`src/rtl/synapse_access_scheduler_if.sv`:
```
// Bus bundle between the neuron/STDP logic, the access scheduler and the synapse weight BRAM.
// The scheduler connects through the slave modport; the requesting side uses master.
interface synapse_access_scheduler_if #(
  parameter int ADDR_WIDTH = 5,
  parameter int NUM_COL    = 4,
  parameter int COL_WIDTH  = 8
);
  localparam int COL_BITS = $clog2(NUM_COL);
  localparam int SYN_BITS = ADDR_WIDTH + COL_BITS;
  localparam int WORD_W   = NUM_COL * COL_WIDTH;

  logic                  load_start;
  logic                  load_valid;
  logic [WORD_W-1:0]     load_data;
  logic                  load_ready;
  logic                  load_done;

  logic                  rd_req;
  logic [SYN_BITS-1:0]   rd_addr;
  logic                  rd_gnt;
  logic                  rd_valid;
  logic [COL_WIDTH-1:0]  rd_data;

  logic                  wr_valid;
  logic [SYN_BITS-1:0]   wr_addr;
  logic [COL_WIDTH-1:0]  wr_data;
  logic                  wr_ready;

  logic                  bram_en;
  logic                  bram_wen;
  logic [NUM_COL-1:0]    bram_we;
  logic [ADDR_WIDTH-1:0] bram_addr;
  logic [COL_BITS-1:0]   bram_col;
  logic [WORD_W-1:0]     bram_din;
  logic [COL_WIDTH-1:0]  bram_dout;

  logic                  busy;

  modport slave (
    input  load_start, load_valid, load_data,
    input  rd_req, rd_addr,
    input  wr_valid, wr_addr, wr_data,
    input  bram_dout,
    output load_ready, load_done,
    output rd_gnt, rd_valid, rd_data,
    output wr_ready,
    output bram_en, bram_wen, bram_we, bram_addr, bram_col, bram_din,
    output busy
  );

  modport master (
    output load_start, load_valid, load_data,
    output rd_req, rd_addr,
    output wr_valid, wr_addr, wr_data,
    output bram_dout,
    input  load_ready, load_done,
    input  rd_gnt, rd_valid, rd_data,
    input  wr_ready,
    input  bram_en, bram_wen, bram_we, bram_addr, bram_col, bram_din,
    input  busy
  );
endinterface

```
`src/rtl/synapse_access_scheduler.sv`:
```
// Shares the single synapse weight BRAM port between table load, spike-driven reads and
// buffered STDP byte write-backs, with read-after-write protection and bounded write starvation.
module synapse_access_scheduler #(
  parameter int ADDR_WIDTH   = 5,
  parameter int NUM_COL      = 4,
  parameter int COL_WIDTH    = 8,
  parameter int FIFO_DEPTH   = 4,
  parameter int STARVE_LIMIT = 4
) (
  input logic clk,
  input logic rst,
  synapse_access_scheduler_if.slave bus
);
  localparam int COL_BITS = $clog2(NUM_COL);
  localparam int SYN_BITS = ADDR_WIDTH + COL_BITS;
  localparam int WORD_W   = NUM_COL * COL_WIDTH;
  localparam int PTR_BITS = $clog2(FIFO_DEPTH);
  localparam int CNT_BITS = PTR_BITS + 1;
  localparam int STV_BITS = $clog2(STARVE_LIMIT + 1);

  typedef enum logic [1:0] {IDLE, LOAD, RUN} state_t;

  state_t                state_q, state_d;
  logic [ADDR_WIDTH-1:0] load_cnt_q, load_cnt_d;
  logic                  load_done_q, load_done_d;
  logic [SYN_BITS-1:0]   fifo_addr_q [FIFO_DEPTH];
  logic [SYN_BITS-1:0]   fifo_addr_d [FIFO_DEPTH];
  logic [COL_WIDTH-1:0]  fifo_data_q [FIFO_DEPTH];
  logic [COL_WIDTH-1:0]  fifo_data_d [FIFO_DEPTH];
  logic [FIFO_DEPTH-1:0] fifo_vld_q, fifo_vld_d;
  logic [PTR_BITS-1:0]   wr_ptr_q, wr_ptr_d;
  logic [PTR_BITS-1:0]   rd_ptr_q, rd_ptr_d;
  logic [CNT_BITS-1:0]   count_q, count_d;
  logic [STV_BITS-1:0]   starve_cnt_q, starve_cnt_d;
  logic                  bram_en_q, bram_en_d;
  logic                  bram_wen_q, bram_wen_d;
  logic [NUM_COL-1:0]    bram_we_q, bram_we_d;
  logic [ADDR_WIDTH-1:0] bram_addr_q, bram_addr_d;
  logic [COL_BITS-1:0]   bram_col_q, bram_col_d;
  logic [WORD_W-1:0]     bram_din_q, bram_din_d;
  logic                  rd_valid_q, rd_valid_d;
  logic                  busy_q, busy_d;

  logic                  fifo_empty;
  logic                  can_push;
  logic                  push;
  logic                  pop;
  logic                  hazard;
  logic                  gnt;
  logic [SYN_BITS-1:0]   head_addr;
  logic [COL_WIDTH-1:0]  head_data;

  assign fifo_empty = (count_q == '0);
  assign can_push   = (state_q == RUN) && (count_q != CNT_BITS'(FIFO_DEPTH));
  assign push       = bus.wr_valid && can_push;
  assign head_addr  = fifo_addr_q[rd_ptr_q];
  assign head_data  = fifo_data_q[rd_ptr_q];

  // A read may not overtake a buffered write to the same synapse; entries pushed this cycle are not compared.
  always_comb begin
    hazard = 1'b0;
    for (int i = 0; i < FIFO_DEPTH; i++) begin
      if (fifo_vld_q[i] && (fifo_addr_q[i] == bus.rd_addr)) hazard = 1'b1;
    end
    hazard = hazard && bus.rd_req && (state_q == RUN);
    gnt    = (state_q == RUN) && bus.rd_req && !hazard &&
             (starve_cnt_q < STV_BITS'(STARVE_LIMIT));
  end

  always_comb begin
    state_d      = state_q;
    load_cnt_d   = load_cnt_q;
    load_done_d  = load_done_q;
    fifo_addr_d  = fifo_addr_q;
    fifo_data_d  = fifo_data_q;
    fifo_vld_d   = fifo_vld_q;
    wr_ptr_d     = wr_ptr_q;
    rd_ptr_d     = rd_ptr_q;
    starve_cnt_d = starve_cnt_q;
    bram_en_d    = 1'b0;
    bram_wen_d   = 1'b0;
    bram_we_d    = '0;
    bram_addr_d  = '0;
    bram_col_d   = '0;
    bram_din_d   = '0;
    pop          = 1'b0;

    case (state_q)
      IDLE: begin
        if (bus.load_start) begin
          state_d     = LOAD;
          load_cnt_d  = '0;
          load_done_d = 1'b0;
        end
      end
      LOAD: begin
        if (bus.load_valid) begin
          bram_en_d   = 1'b1;
          bram_wen_d  = 1'b1;
          bram_we_d   = '1;
          bram_addr_d = load_cnt_q;
          bram_din_d  = bus.load_data;
          load_cnt_d  = load_cnt_q + ADDR_WIDTH'(1);
          if (load_cnt_q == {ADDR_WIDTH{1'b1}}) begin
            load_done_d = 1'b1;
            state_d     = RUN;
          end
        end
      end
      RUN: begin
        if (hazard) begin
          pop = 1'b1;
        end else if (gnt) begin
          bram_en_d   = 1'b1;
          bram_addr_d = bus.rd_addr[SYN_BITS-1:COL_BITS];
          bram_col_d  = bus.rd_addr[COL_BITS-1:0];
          if (!fifo_empty) starve_cnt_d = starve_cnt_q + STV_BITS'(1);
        end else if (!fifo_empty) begin
          pop          = 1'b1;
          starve_cnt_d = '0;
        end else if (bus.load_start && !bus.rd_req) begin
          state_d     = LOAD;
          load_cnt_d  = '0;
          load_done_d = 1'b0;
        end
        if (fifo_empty) starve_cnt_d = '0;
      end
      default: state_d = IDLE;
    endcase

    // Byte write-back: one-hot lane enable, data replicated so any lane sees it.
    if (pop) begin
      bram_en_d            = 1'b1;
      bram_wen_d           = 1'b1;
      bram_we_d            = NUM_COL'(1) << head_addr[COL_BITS-1:0];
      bram_addr_d          = head_addr[SYN_BITS-1:COL_BITS];
      bram_din_d           = {NUM_COL{head_data}};
      fifo_vld_d[rd_ptr_q] = 1'b0;
      rd_ptr_d             = rd_ptr_q + PTR_BITS'(1);
    end
    if (push) begin
      fifo_addr_d[wr_ptr_q] = bus.wr_addr;
      fifo_data_d[wr_ptr_q] = bus.wr_data;
      fifo_vld_d[wr_ptr_q]  = 1'b1;
      wr_ptr_d              = wr_ptr_q + PTR_BITS'(1);
    end
    count_d = count_q + CNT_BITS'(push) - CNT_BITS'(pop);

    rd_valid_d = bram_en_q && !bram_wen_q;
    busy_d     = (state_d != RUN) || (count_d != '0);
  end

  always_ff @(posedge clk or posedge rst) begin
    if (rst) begin
      state_q      <= IDLE;
      load_cnt_q   <= '0;
      load_done_q  <= 1'b0;
      for (int i = 0; i < FIFO_DEPTH; i++) begin
        fifo_addr_q[i] <= '0;
        fifo_data_q[i] <= '0;
      end
      fifo_vld_q   <= '0;
      wr_ptr_q     <= '0;
      rd_ptr_q     <= '0;
      count_q      <= '0;
      starve_cnt_q <= '0;
      bram_en_q    <= 1'b0;
      bram_wen_q   <= 1'b0;
      bram_we_q    <= '0;
      bram_addr_q  <= '0;
      bram_col_q   <= '0;
      bram_din_q   <= '0;
      rd_valid_q   <= 1'b0;
      busy_q       <= 1'b0;
    end else begin
      state_q      <= state_d;
      load_cnt_q   <= load_cnt_d;
      load_done_q  <= load_done_d;
      fifo_addr_q  <= fifo_addr_d;
      fifo_data_q  <= fifo_data_d;
      fifo_vld_q   <= fifo_vld_d;
      wr_ptr_q     <= wr_ptr_d;
      rd_ptr_q     <= rd_ptr_d;
      count_q      <= count_d;
      starve_cnt_q <= starve_cnt_d;
      bram_en_q    <= bram_en_d;
      bram_wen_q   <= bram_wen_d;
      bram_we_q    <= bram_we_d;
      bram_addr_q  <= bram_addr_d;
      bram_col_q   <= bram_col_d;
      bram_din_q   <= bram_din_d;
      rd_valid_q   <= rd_valid_d;
      busy_q       <= busy_d;
    end
  end

  assign bus.load_ready = (state_q == LOAD);
  assign bus.load_done  = load_done_q;
  assign bus.rd_gnt     = gnt;
  assign bus.rd_valid   = rd_valid_q;
  assign bus.rd_data    = rd_valid_q ? bus.bram_dout : '0;
  assign bus.wr_ready   = can_push;
  assign bus.bram_en    = bram_en_q;
  assign bus.bram_wen   = bram_wen_q;
  assign bus.bram_we    = bram_we_q;
  assign bus.bram_addr  = bram_addr_q;
  assign bus.bram_col   = bram_col_q;
  assign bus.bram_din   = bram_din_q;
  assign bus.busy       = busy_q;
endmodule

```
`src/flat_wrapper.sv`:
```
// flat-port wrapper written by rule: the top's interface ports become plain ports
module synapse_access_scheduler_flat 
#(
  parameter int ADDR_WIDTH   = 5,
  parameter int NUM_COL      = 4,
  parameter int COL_WIDTH    = 8,
  parameter int FIFO_DEPTH   = 4,
  parameter int STARVE_LIMIT = 4
)
  (clk, rst, bus_load_start, bus_load_valid, bus_load_data, bus_rd_req, bus_rd_addr, bus_wr_valid, bus_wr_addr, bus_wr_data, bus_bram_dout, bus_load_ready, bus_load_done, bus_rd_gnt, bus_rd_valid, bus_rd_data, bus_wr_ready, bus_bram_en, bus_bram_wen, bus_bram_we, bus_bram_addr, bus_bram_col, bus_bram_din, bus_busy);
  synapse_access_scheduler_if #(.ADDR_WIDTH(ADDR_WIDTH), .NUM_COL(NUM_COL), .COL_WIDTH(COL_WIDTH)) bus_i ();
  input logic clk;
  input logic rst;
  input wire logic [$bits(bus_i.load_start)-1:0] bus_load_start;
  input wire logic [$bits(bus_i.load_valid)-1:0] bus_load_valid;
  input wire logic [$bits(bus_i.load_data)-1:0] bus_load_data;
  input wire logic [$bits(bus_i.rd_req)-1:0] bus_rd_req;
  input wire logic [$bits(bus_i.rd_addr)-1:0] bus_rd_addr;
  input wire logic [$bits(bus_i.wr_valid)-1:0] bus_wr_valid;
  input wire logic [$bits(bus_i.wr_addr)-1:0] bus_wr_addr;
  input wire logic [$bits(bus_i.wr_data)-1:0] bus_wr_data;
  input wire logic [$bits(bus_i.bram_dout)-1:0] bus_bram_dout;
  output wire logic [$bits(bus_i.load_ready)-1:0] bus_load_ready;
  output wire logic [$bits(bus_i.load_done)-1:0] bus_load_done;
  output wire logic [$bits(bus_i.rd_gnt)-1:0] bus_rd_gnt;
  output wire logic [$bits(bus_i.rd_valid)-1:0] bus_rd_valid;
  output wire logic [$bits(bus_i.rd_data)-1:0] bus_rd_data;
  output wire logic [$bits(bus_i.wr_ready)-1:0] bus_wr_ready;
  output wire logic [$bits(bus_i.bram_en)-1:0] bus_bram_en;
  output wire logic [$bits(bus_i.bram_wen)-1:0] bus_bram_wen;
  output wire logic [$bits(bus_i.bram_we)-1:0] bus_bram_we;
  output wire logic [$bits(bus_i.bram_addr)-1:0] bus_bram_addr;
  output wire logic [$bits(bus_i.bram_col)-1:0] bus_bram_col;
  output wire logic [$bits(bus_i.bram_din)-1:0] bus_bram_din;
  output wire logic [$bits(bus_i.busy)-1:0] bus_busy;
  assign bus_i.load_start = bus_load_start;
  assign bus_i.load_valid = bus_load_valid;
  assign bus_i.load_data = bus_load_data;
  assign bus_i.rd_req = bus_rd_req;
  assign bus_i.rd_addr = bus_rd_addr;
  assign bus_i.wr_valid = bus_wr_valid;
  assign bus_i.wr_addr = bus_wr_addr;
  assign bus_i.wr_data = bus_wr_data;
  assign bus_i.bram_dout = bus_bram_dout;
  assign bus_load_ready = bus_i.load_ready;
  assign bus_load_done = bus_i.load_done;
  assign bus_rd_gnt = bus_i.rd_gnt;
  assign bus_rd_valid = bus_i.rd_valid;
  assign bus_rd_data = bus_i.rd_data;
  assign bus_wr_ready = bus_i.wr_ready;
  assign bus_bram_en = bus_i.bram_en;
  assign bus_bram_wen = bus_i.bram_wen;
  assign bus_bram_we = bus_i.bram_we;
  assign bus_bram_addr = bus_i.bram_addr;
  assign bus_bram_col = bus_i.bram_col;
  assign bus_bram_din = bus_i.bram_din;
  assign bus_busy = bus_i.busy;
  synapse_access_scheduler #(.ADDR_WIDTH(ADDR_WIDTH), .NUM_COL(NUM_COL), .COL_WIDTH(COL_WIDTH), .FIFO_DEPTH(FIFO_DEPTH), .STARVE_LIMIT(STARVE_LIMIT)) u_core (.clk(clk), .rst(rst), .bus(bus_i));
endmodule
```
`config.mk`:
```
export PLATFORM = asap7
export DESIGN_NAME = synapse_access_scheduler_flat
export DESIGN_NICKNAME = d
export VERILOG_FILES = /design/src/rtl/synapse_access_scheduler_if.sv /design/src/rtl/synapse_access_scheduler.sv /design/src/flat_wrapper.sv
export SDC_FILE = /design/constraint.sdc
export NUM_CORES = 1
export LEC_CHECK = 0
export BUFFER_PORTS_ARGS = -buffer_cell BUFx2_ASAP7_75t_R
export CORE_ASPECT_RATIO = 2
export CORE_MARGIN = 1.5
export CORE_UTILIZATION = 35
export CORNER = BC
export DETAILED_ROUTE_END_ITERATION = 8
export GPL_TIMING_DRIVEN = 0
export PLACE_DENSITY = 0.63
export SYNTH_ARGS = -nofsm -noshare
export SYNTH_HDL_FRONTEND = slang
export SYNTH_SLANG_ARGS = --single-unit
```
`constraint.sdc`:
```
# times in ps, capacitances in fF
create_clock -name clk -period 300 [get_ports clk]
set_input_delay 45 -clock clk [delete_from_list [all_inputs] [get_ports clk]]
set_output_delay 45 -clock clk [all_outputs]
set_load 5 [all_outputs]
```
# Word level (Yosys, flattened, before mapping)
# Cells that the tools add are included.
# classes
eq_ne	17
bitwise_logic	5
n_reduce_logical	27
magnitude_cmp	8
addsub	6
muxes	74
shifts	1
# ops
cell	n
$mux 32	3
$mux 5	10
$bwmux 32	1
$mux 8	4
$bwmux 28	1
$eq 7x7->1	4
$mux 1	23
$mux 7	3
$mux 2	10
$mux 4	5
$bmux 8 s2	1
$demux 8 s2	1
$logic_and 1x1->1	16
$pmux 5 s3	1
$bmux 7 s2	1
$demux 7 s2	1
$ne 2x2->1 const B	6
$pmux 5 s2	1
$mux 3	3
$reduce_and 8->1	1
$reduce_and 7->1	1
$ge 3x3->1 const B	2
$lt 2x3->1 const B	2
$ne 2x1->1 const B	3
other kinds (27)	34
# word_totals
ff_bits	129
inputBits	68
word_cells	162

# Logic depth before layout (Yosys ltp)
# logic_depth
word_depth	17
depth_mapped	14
mapped_depth_nobuf	10

# Worst setup path before layout
# No wires, ideal clock.
# synth_path
path_type	input to register
from	input bus_rd_addr[4]
to	register u_core.busy_q (netlist: u_core.bus.busy)
path_stages	14
t_required_ps	293.7
path_slack_ps	-4.9
n_path_buf	4
t_arrival_ps	298.6
setup_time_ps	6.3
cell_sequence	BUFx6f > XOR2x1 > AND4x1 > AO32x1 > BUFx3 > OA21x2 > BUFx6f > BUFx6f > OR4x1 > OAI21x1 > FAx1 > XNOR2x2 > XNOR2x2 > OR5x1
# synth_between
elab_chain_len	17
# synth_rtl
item	line	rtl
start: declaration	flat_wrapper.sv:18	input wire logic [$bits(bus_i.rd_addr)-1:0] bus_rd_addr;
$eq 7x7->1	synapse_access_scheduler.sv:63	if (fifo_vld_q[i] && (fifo_addr_q[i] == bus.rd_addr)) hazard = 1'b1;
$logic_and 1x1->1	synapse_access_scheduler.sv:63	
$mux 1 (3 in series)	synapse_access_scheduler.sv:63	
$mux 1 *	synapse_access_scheduler.sv:63	
$logic_and 1x1->1 * (2 in series)	synapse_access_scheduler.sv:65	hazard = hazard && bus.rd_req && (state_q == RUN);
$logic_not 1->1	synapse_access_scheduler.sv:66	gnt = (state_q == RUN) && bus.rd_req && !hazard &&
$logic_and 1x1->1 (2 in series)	synapse_access_scheduler.sv:66	
$mux 1	synapse_access_scheduler.sv:113	end else if (gnt) begin
$mux 1 *	synapse_access_scheduler.sv:111	if (hazard) begin
$mux 1 *	synapse_access_scheduler.sv:88	case (state_q)
$sub 3x1->3 *	synapse_access_scheduler.sv:147	count_d = count_q + CNT_BITS'(push) - CNT_BITS'(pop);
via u_core.count_d[2]	synapse_access_scheduler.sv:33	logic [CNT_BITS-1:0] count_q, count_d;
$reduce_bool 3->1 *	synapse_access_scheduler.sv:150	busy_d = (state_d != RUN) || (count_d != '0);
$logic_or 1x1->1 *	synapse_access_scheduler.sv:150	
via u_core.busy_d	synapse_access_scheduler.sv:42	logic busy_q, busy_d;
end signal: assignment	synapse_access_scheduler.sv:193	busy_q <= busy_d;
end: declaration	synapse_access_scheduler.sv:42	
# The timed path passes the listed nets; every way through them passes the cells marked *.
# A chain may end at the register's enable or synchronous reset.

# Final worst setup path
# layout_path
from	register u_core.fifo_addr_q[3] (netlist name)
to	register u_core.busy_q (netlist: u_core.bus.busy)
# layout_between
elab_chain_len	14
# layout_rtl
item	line	rtl
start: declaration	synapse_access_scheduler.sv:26	logic [SYN_BITS-1:0] fifo_addr_q [FIFO_DEPTH];
start signal: assignment	synapse_access_scheduler.sv:179	fifo_addr_q <= fifo_addr_d;
$eq 7x7->1 *	synapse_access_scheduler.sv:63	
$logic_and 1x1->1 *	synapse_access_scheduler.sv:63	
$mux 1 *	synapse_access_scheduler.sv:63	
$logic_and 1x1->1 * (2 in series)	synapse_access_scheduler.sv:65	
$logic_not 1->1	synapse_access_scheduler.sv:66	
$logic_and 1x1->1 (2 in series)	synapse_access_scheduler.sv:66	
$mux 1	synapse_access_scheduler.sv:113	
$mux 1 *	synapse_access_scheduler.sv:111	
$mux 1 *	synapse_access_scheduler.sv:88	
$sub 3x1->3 *	synapse_access_scheduler.sv:147	
via u_core.count_d[2]	synapse_access_scheduler.sv:33	
$reduce_bool 3->1 *	synapse_access_scheduler.sv:150	
$logic_or 1x1->1 *	synapse_access_scheduler.sv:150	
via u_core.busy_d	synapse_access_scheduler.sv:42	
# Marks and branches as above.

==> out/qor.yml <==
outcome: "finished, violations left"
violations: "negative hold slack"
vias: 6932
viasPerCell: 5.93
ioPinCount: 127
relSlewSlack: 0.631
hold_ws_ps: -0.206
worstSkewPairLatency_ps: 61
hold_violations: 2
grt_use_total: 0.0766
p_sw_mw: 0.489
cts-root-buf: "BUFx8"
synth-xor-area-share: 0.0553
setup_ws_ps: 6.92
post-route-min-period_ps: 293
switching_share: 0.277
crit_start: "u_core.fifo_addr_q[3]"
max_freq_mhz: 3410
p_comb_frac: 0.142
clock_sinks: 129
grt_pass1_wl_mm: 3.67
yosysTopAreaCell: "DFFASRHQNx1"
hold_path.class: "input port to flip-flop"
rows: 86
cp_max_fo: 9
drt-initial-drc-count: 127
wl_per_cell_um: 2.06
final_nets: 1052
yosys.cell_types.count: 32
r2r_setup_slack_ps: 7
synth_comb_area_leader: "compound AO/OA/AOI/OAI gates"
synth_area_um2: 96.3
cts_buffer_depth: 2
cts_tree: "built"
ys_seq_area_frac: 0.508
rsz0062_at_grt: "no"
synthSimpleGateAreaFrac: 0.151
crit_path_start_kind: "flip-flop"
routabilityCongestion: 0.570
path_clk_slew_ps: 12
ir_drop_mv: 5.14
worstPathArrival_ps: 343
dp.cells: 1072
firstDrtPassIters: 4
antennaDiodeCount: 0
cpMostUsedCell: "XNOR2x2"
reg2reg_from: "u_core.fifo_addr_q[3]"
path_cells: "XOR2x2 -> AND4x1 -> AO32x2 -> BUFx3 -> OAI21x1 -> NAND2x2 -> NAND2x1 -> FAx1 -> XNOR2x2 -> XNOR2x2 -> OR5x1"
finalCritPeriodShare: 0.977
p_total_mw: 1.76
drv_cap: 0
io_buffers: 125
worstSetupPathType: "flip-flop to flip-flop"
postRouteAntennaNets: 0
power_density_nw_per_um2: 13600
drc: 0
yosys.area_share.adder: 0.00212
synth.top_cell.area_share: 0.508
grt_pass1_vias: 6625
end_kind: "flip-flop"
required_ps: 350
setup_violations: 0
slowest_stage: "DFFASRHQNx1"
fin_skew_ps: 7.55
preCtsSetupSlack_ps: -33.6
drive_above_1_share: 0.455
hp-start: "bus_wr_data[4]"
worst_path_largest_cell_delay_ps: 45
drv_slew: 0
clock_power_share: 0.530
tns_ps: 0
syn_area_per_cell_um2: 0.149
power.share.sequential: 0.328
grt_max_degree: 56
fin_cells: 1168
synth-seq-cells: 129
core-area_um2: 271
synth_compound_area_frac: 0.208
initial_core_util: 0.355
worst-slew-pin-transition_ps: 118
fp.dieArea_um2: 390
hpwlAfterDp_mm: 1.83
cts_buffers: 17
drt_wl_total_mm: 2.41
grt-ovfl-total: 0
die-height_um: 26.5
htree_num_levels: 4
syn2layout_area_growth_pct: 34.5
synthTopCellsByArea: "DFFASRHQNx1 (51%), NAND2x1 (8.3%), OA21x2 (6.9%)"
yosys_warnings: 1
p_int_mw: 1.27
p_leak_nw: 77.8
die_w_um: 14.7
postSynthCellCount: 645
critical path: cells and delay by family (launching register included):
kind	cells	cell delay [ps]
AND/OR/NAND/NOR	4	81
buffers and inverters	1	16
XOR/XNOR	3	78
adder cells (fa/ha/maj)	1	19
AO/OA/AOI/OAI	2	41
flip-flops	1	45
power groups by stage:
stage               Clock [mW]  Sequential [mW]  Combinational, mW
detailed placement           0            0.588              0.241
finish                   0.934            0.578              0.250
CTS                      0.944            0.578              0.251
global placement             0            0.597              0.236
global route             0.964            0.580              0.263
floorplan                    0            0.592              0.167
layout by cell type (no fill, tap or decap), types with 4 or more instances in the layout:
master / instances
AOI21x1: 4
AO32x1: 6
BUFx3: 37
INVx1: 98
OR4x1: 4
BUFx6f: 4
AND3x1: 7
TIEHIx1: 129
DFFASRHQNx1: 129
OR3x1: 9
OA211x2: 29
AO21x1: 35
XNOR2x2: 6
OR2x2: 12
BUFx16f: 18
OA22x2: 8
AND4x1: 8
NAND2x1: 90
OAI21x1: 13
AND2x2: 21
AO222x2: 4
OA21x2: 65
AO21x2: 20
INVx3: 5
BUFx2: 183
XOR2x2: 25
cell families after synthesis:
logic type	count (synthesis)
xor+xnor	33
buf+inv	134
compound gates	187
flops	129
fa+ha+maj	1
other cells	1
simple gates	160
stage by stage:
stage	utilization	area, um^2	hold WS, ps
final	0.478	129	-0.206
after global routing	0.478	129	0.112
after CTS	0.476	129	0.521
after detailed placement	0.431	117	38.6
after global placement	0.429	116	38.1
after floorplan	-	102	37.1
registers in the layout, indices dropped and copies added, names as in the netlist, 4 cells and up:
name and cells:
u_core.bus.bram_we 4, u_core.bus.bram_addr 5, u_core.fifo_data_q 32, u_core.bus.bram_din 32, u_core.fifo_vld_q 4, u_core.load_cnt_q 5
u_core.fifo_addr_q 28
Yosys cell counts:
library cell  count
XNOR2x2           6
AO21x2           20
AND3x1            7
OR5x1             2
FAx1              1
OR3x1             9
DFFASRHQNx1     129
AO222x2           4
TIEHIx1           1
BUFx3             8
XOR2x2           25
OA21x2           65
AOI22x1           1
NOR3x1            3
AND4x1            8
OA211x2          29
XOR2x1            2
OA22x2            8
AOI21x1           4
NOR2x1            1
OAI21x1          13
AND2x2           22
AO32x1            7
AO21x1           35
AO22x1            1
NAND2x1          91
OR4x1             4
BUFx2            24
INVx1            99
BUFx6f            3
OR2x2            12
NAND3x1           1
area by class of cell:
type,instances,area [um^2]
fillers,1350,141
multi-input cells,381,40.3
inverters,99,4.36
flip-flops and latches,129,48.9
repair buffers,195,15.3
clock buffers,22,6.20
well taps,172,5.02
clock inverters,10,1.09
plain buffers,31,2.68
tie cells,129,5.64
layer usage:
layer | up-vias | track usage | routed length [um]
M1 | 2654 | - | -
M2 | 3840 | 0.147 | 797
M3 | 359 | 0.172 | 1320
M4 | 79 | 0.0235 | 185
M5 | 0 | 0.0279 | 100
M6 | 0 | 0 | 0
M7 | - | 0 | 0
what timing repair did:
action | 4_1_cts | 5_1_grt
hold buffers | 33 | 3
hold endpoints to repair | 39 | 6
resized for setup | 4 | 5
setup endpoints to repair | 3 | 2
setup buffers | 29 | 3
pin swaps | 2 | 3
path summary, 6_finish.rpt:
path                                     endpoint  depth (start not counted)
max                               u_core.bus.busy                         11
min                        u_core.fifo_data_q[28]                          2
max reg2reg                       u_core.bus.busy                         11
min reg2reg                  u_core.fifo_vld_q[0]                          1
max in group asynchronous   u_core.bus.bram_we[1]                          5
min in group asynchronous  u_core.fifo_data_q[28]                          3
No activity file was read; power rests on OpenSTA's default activity.
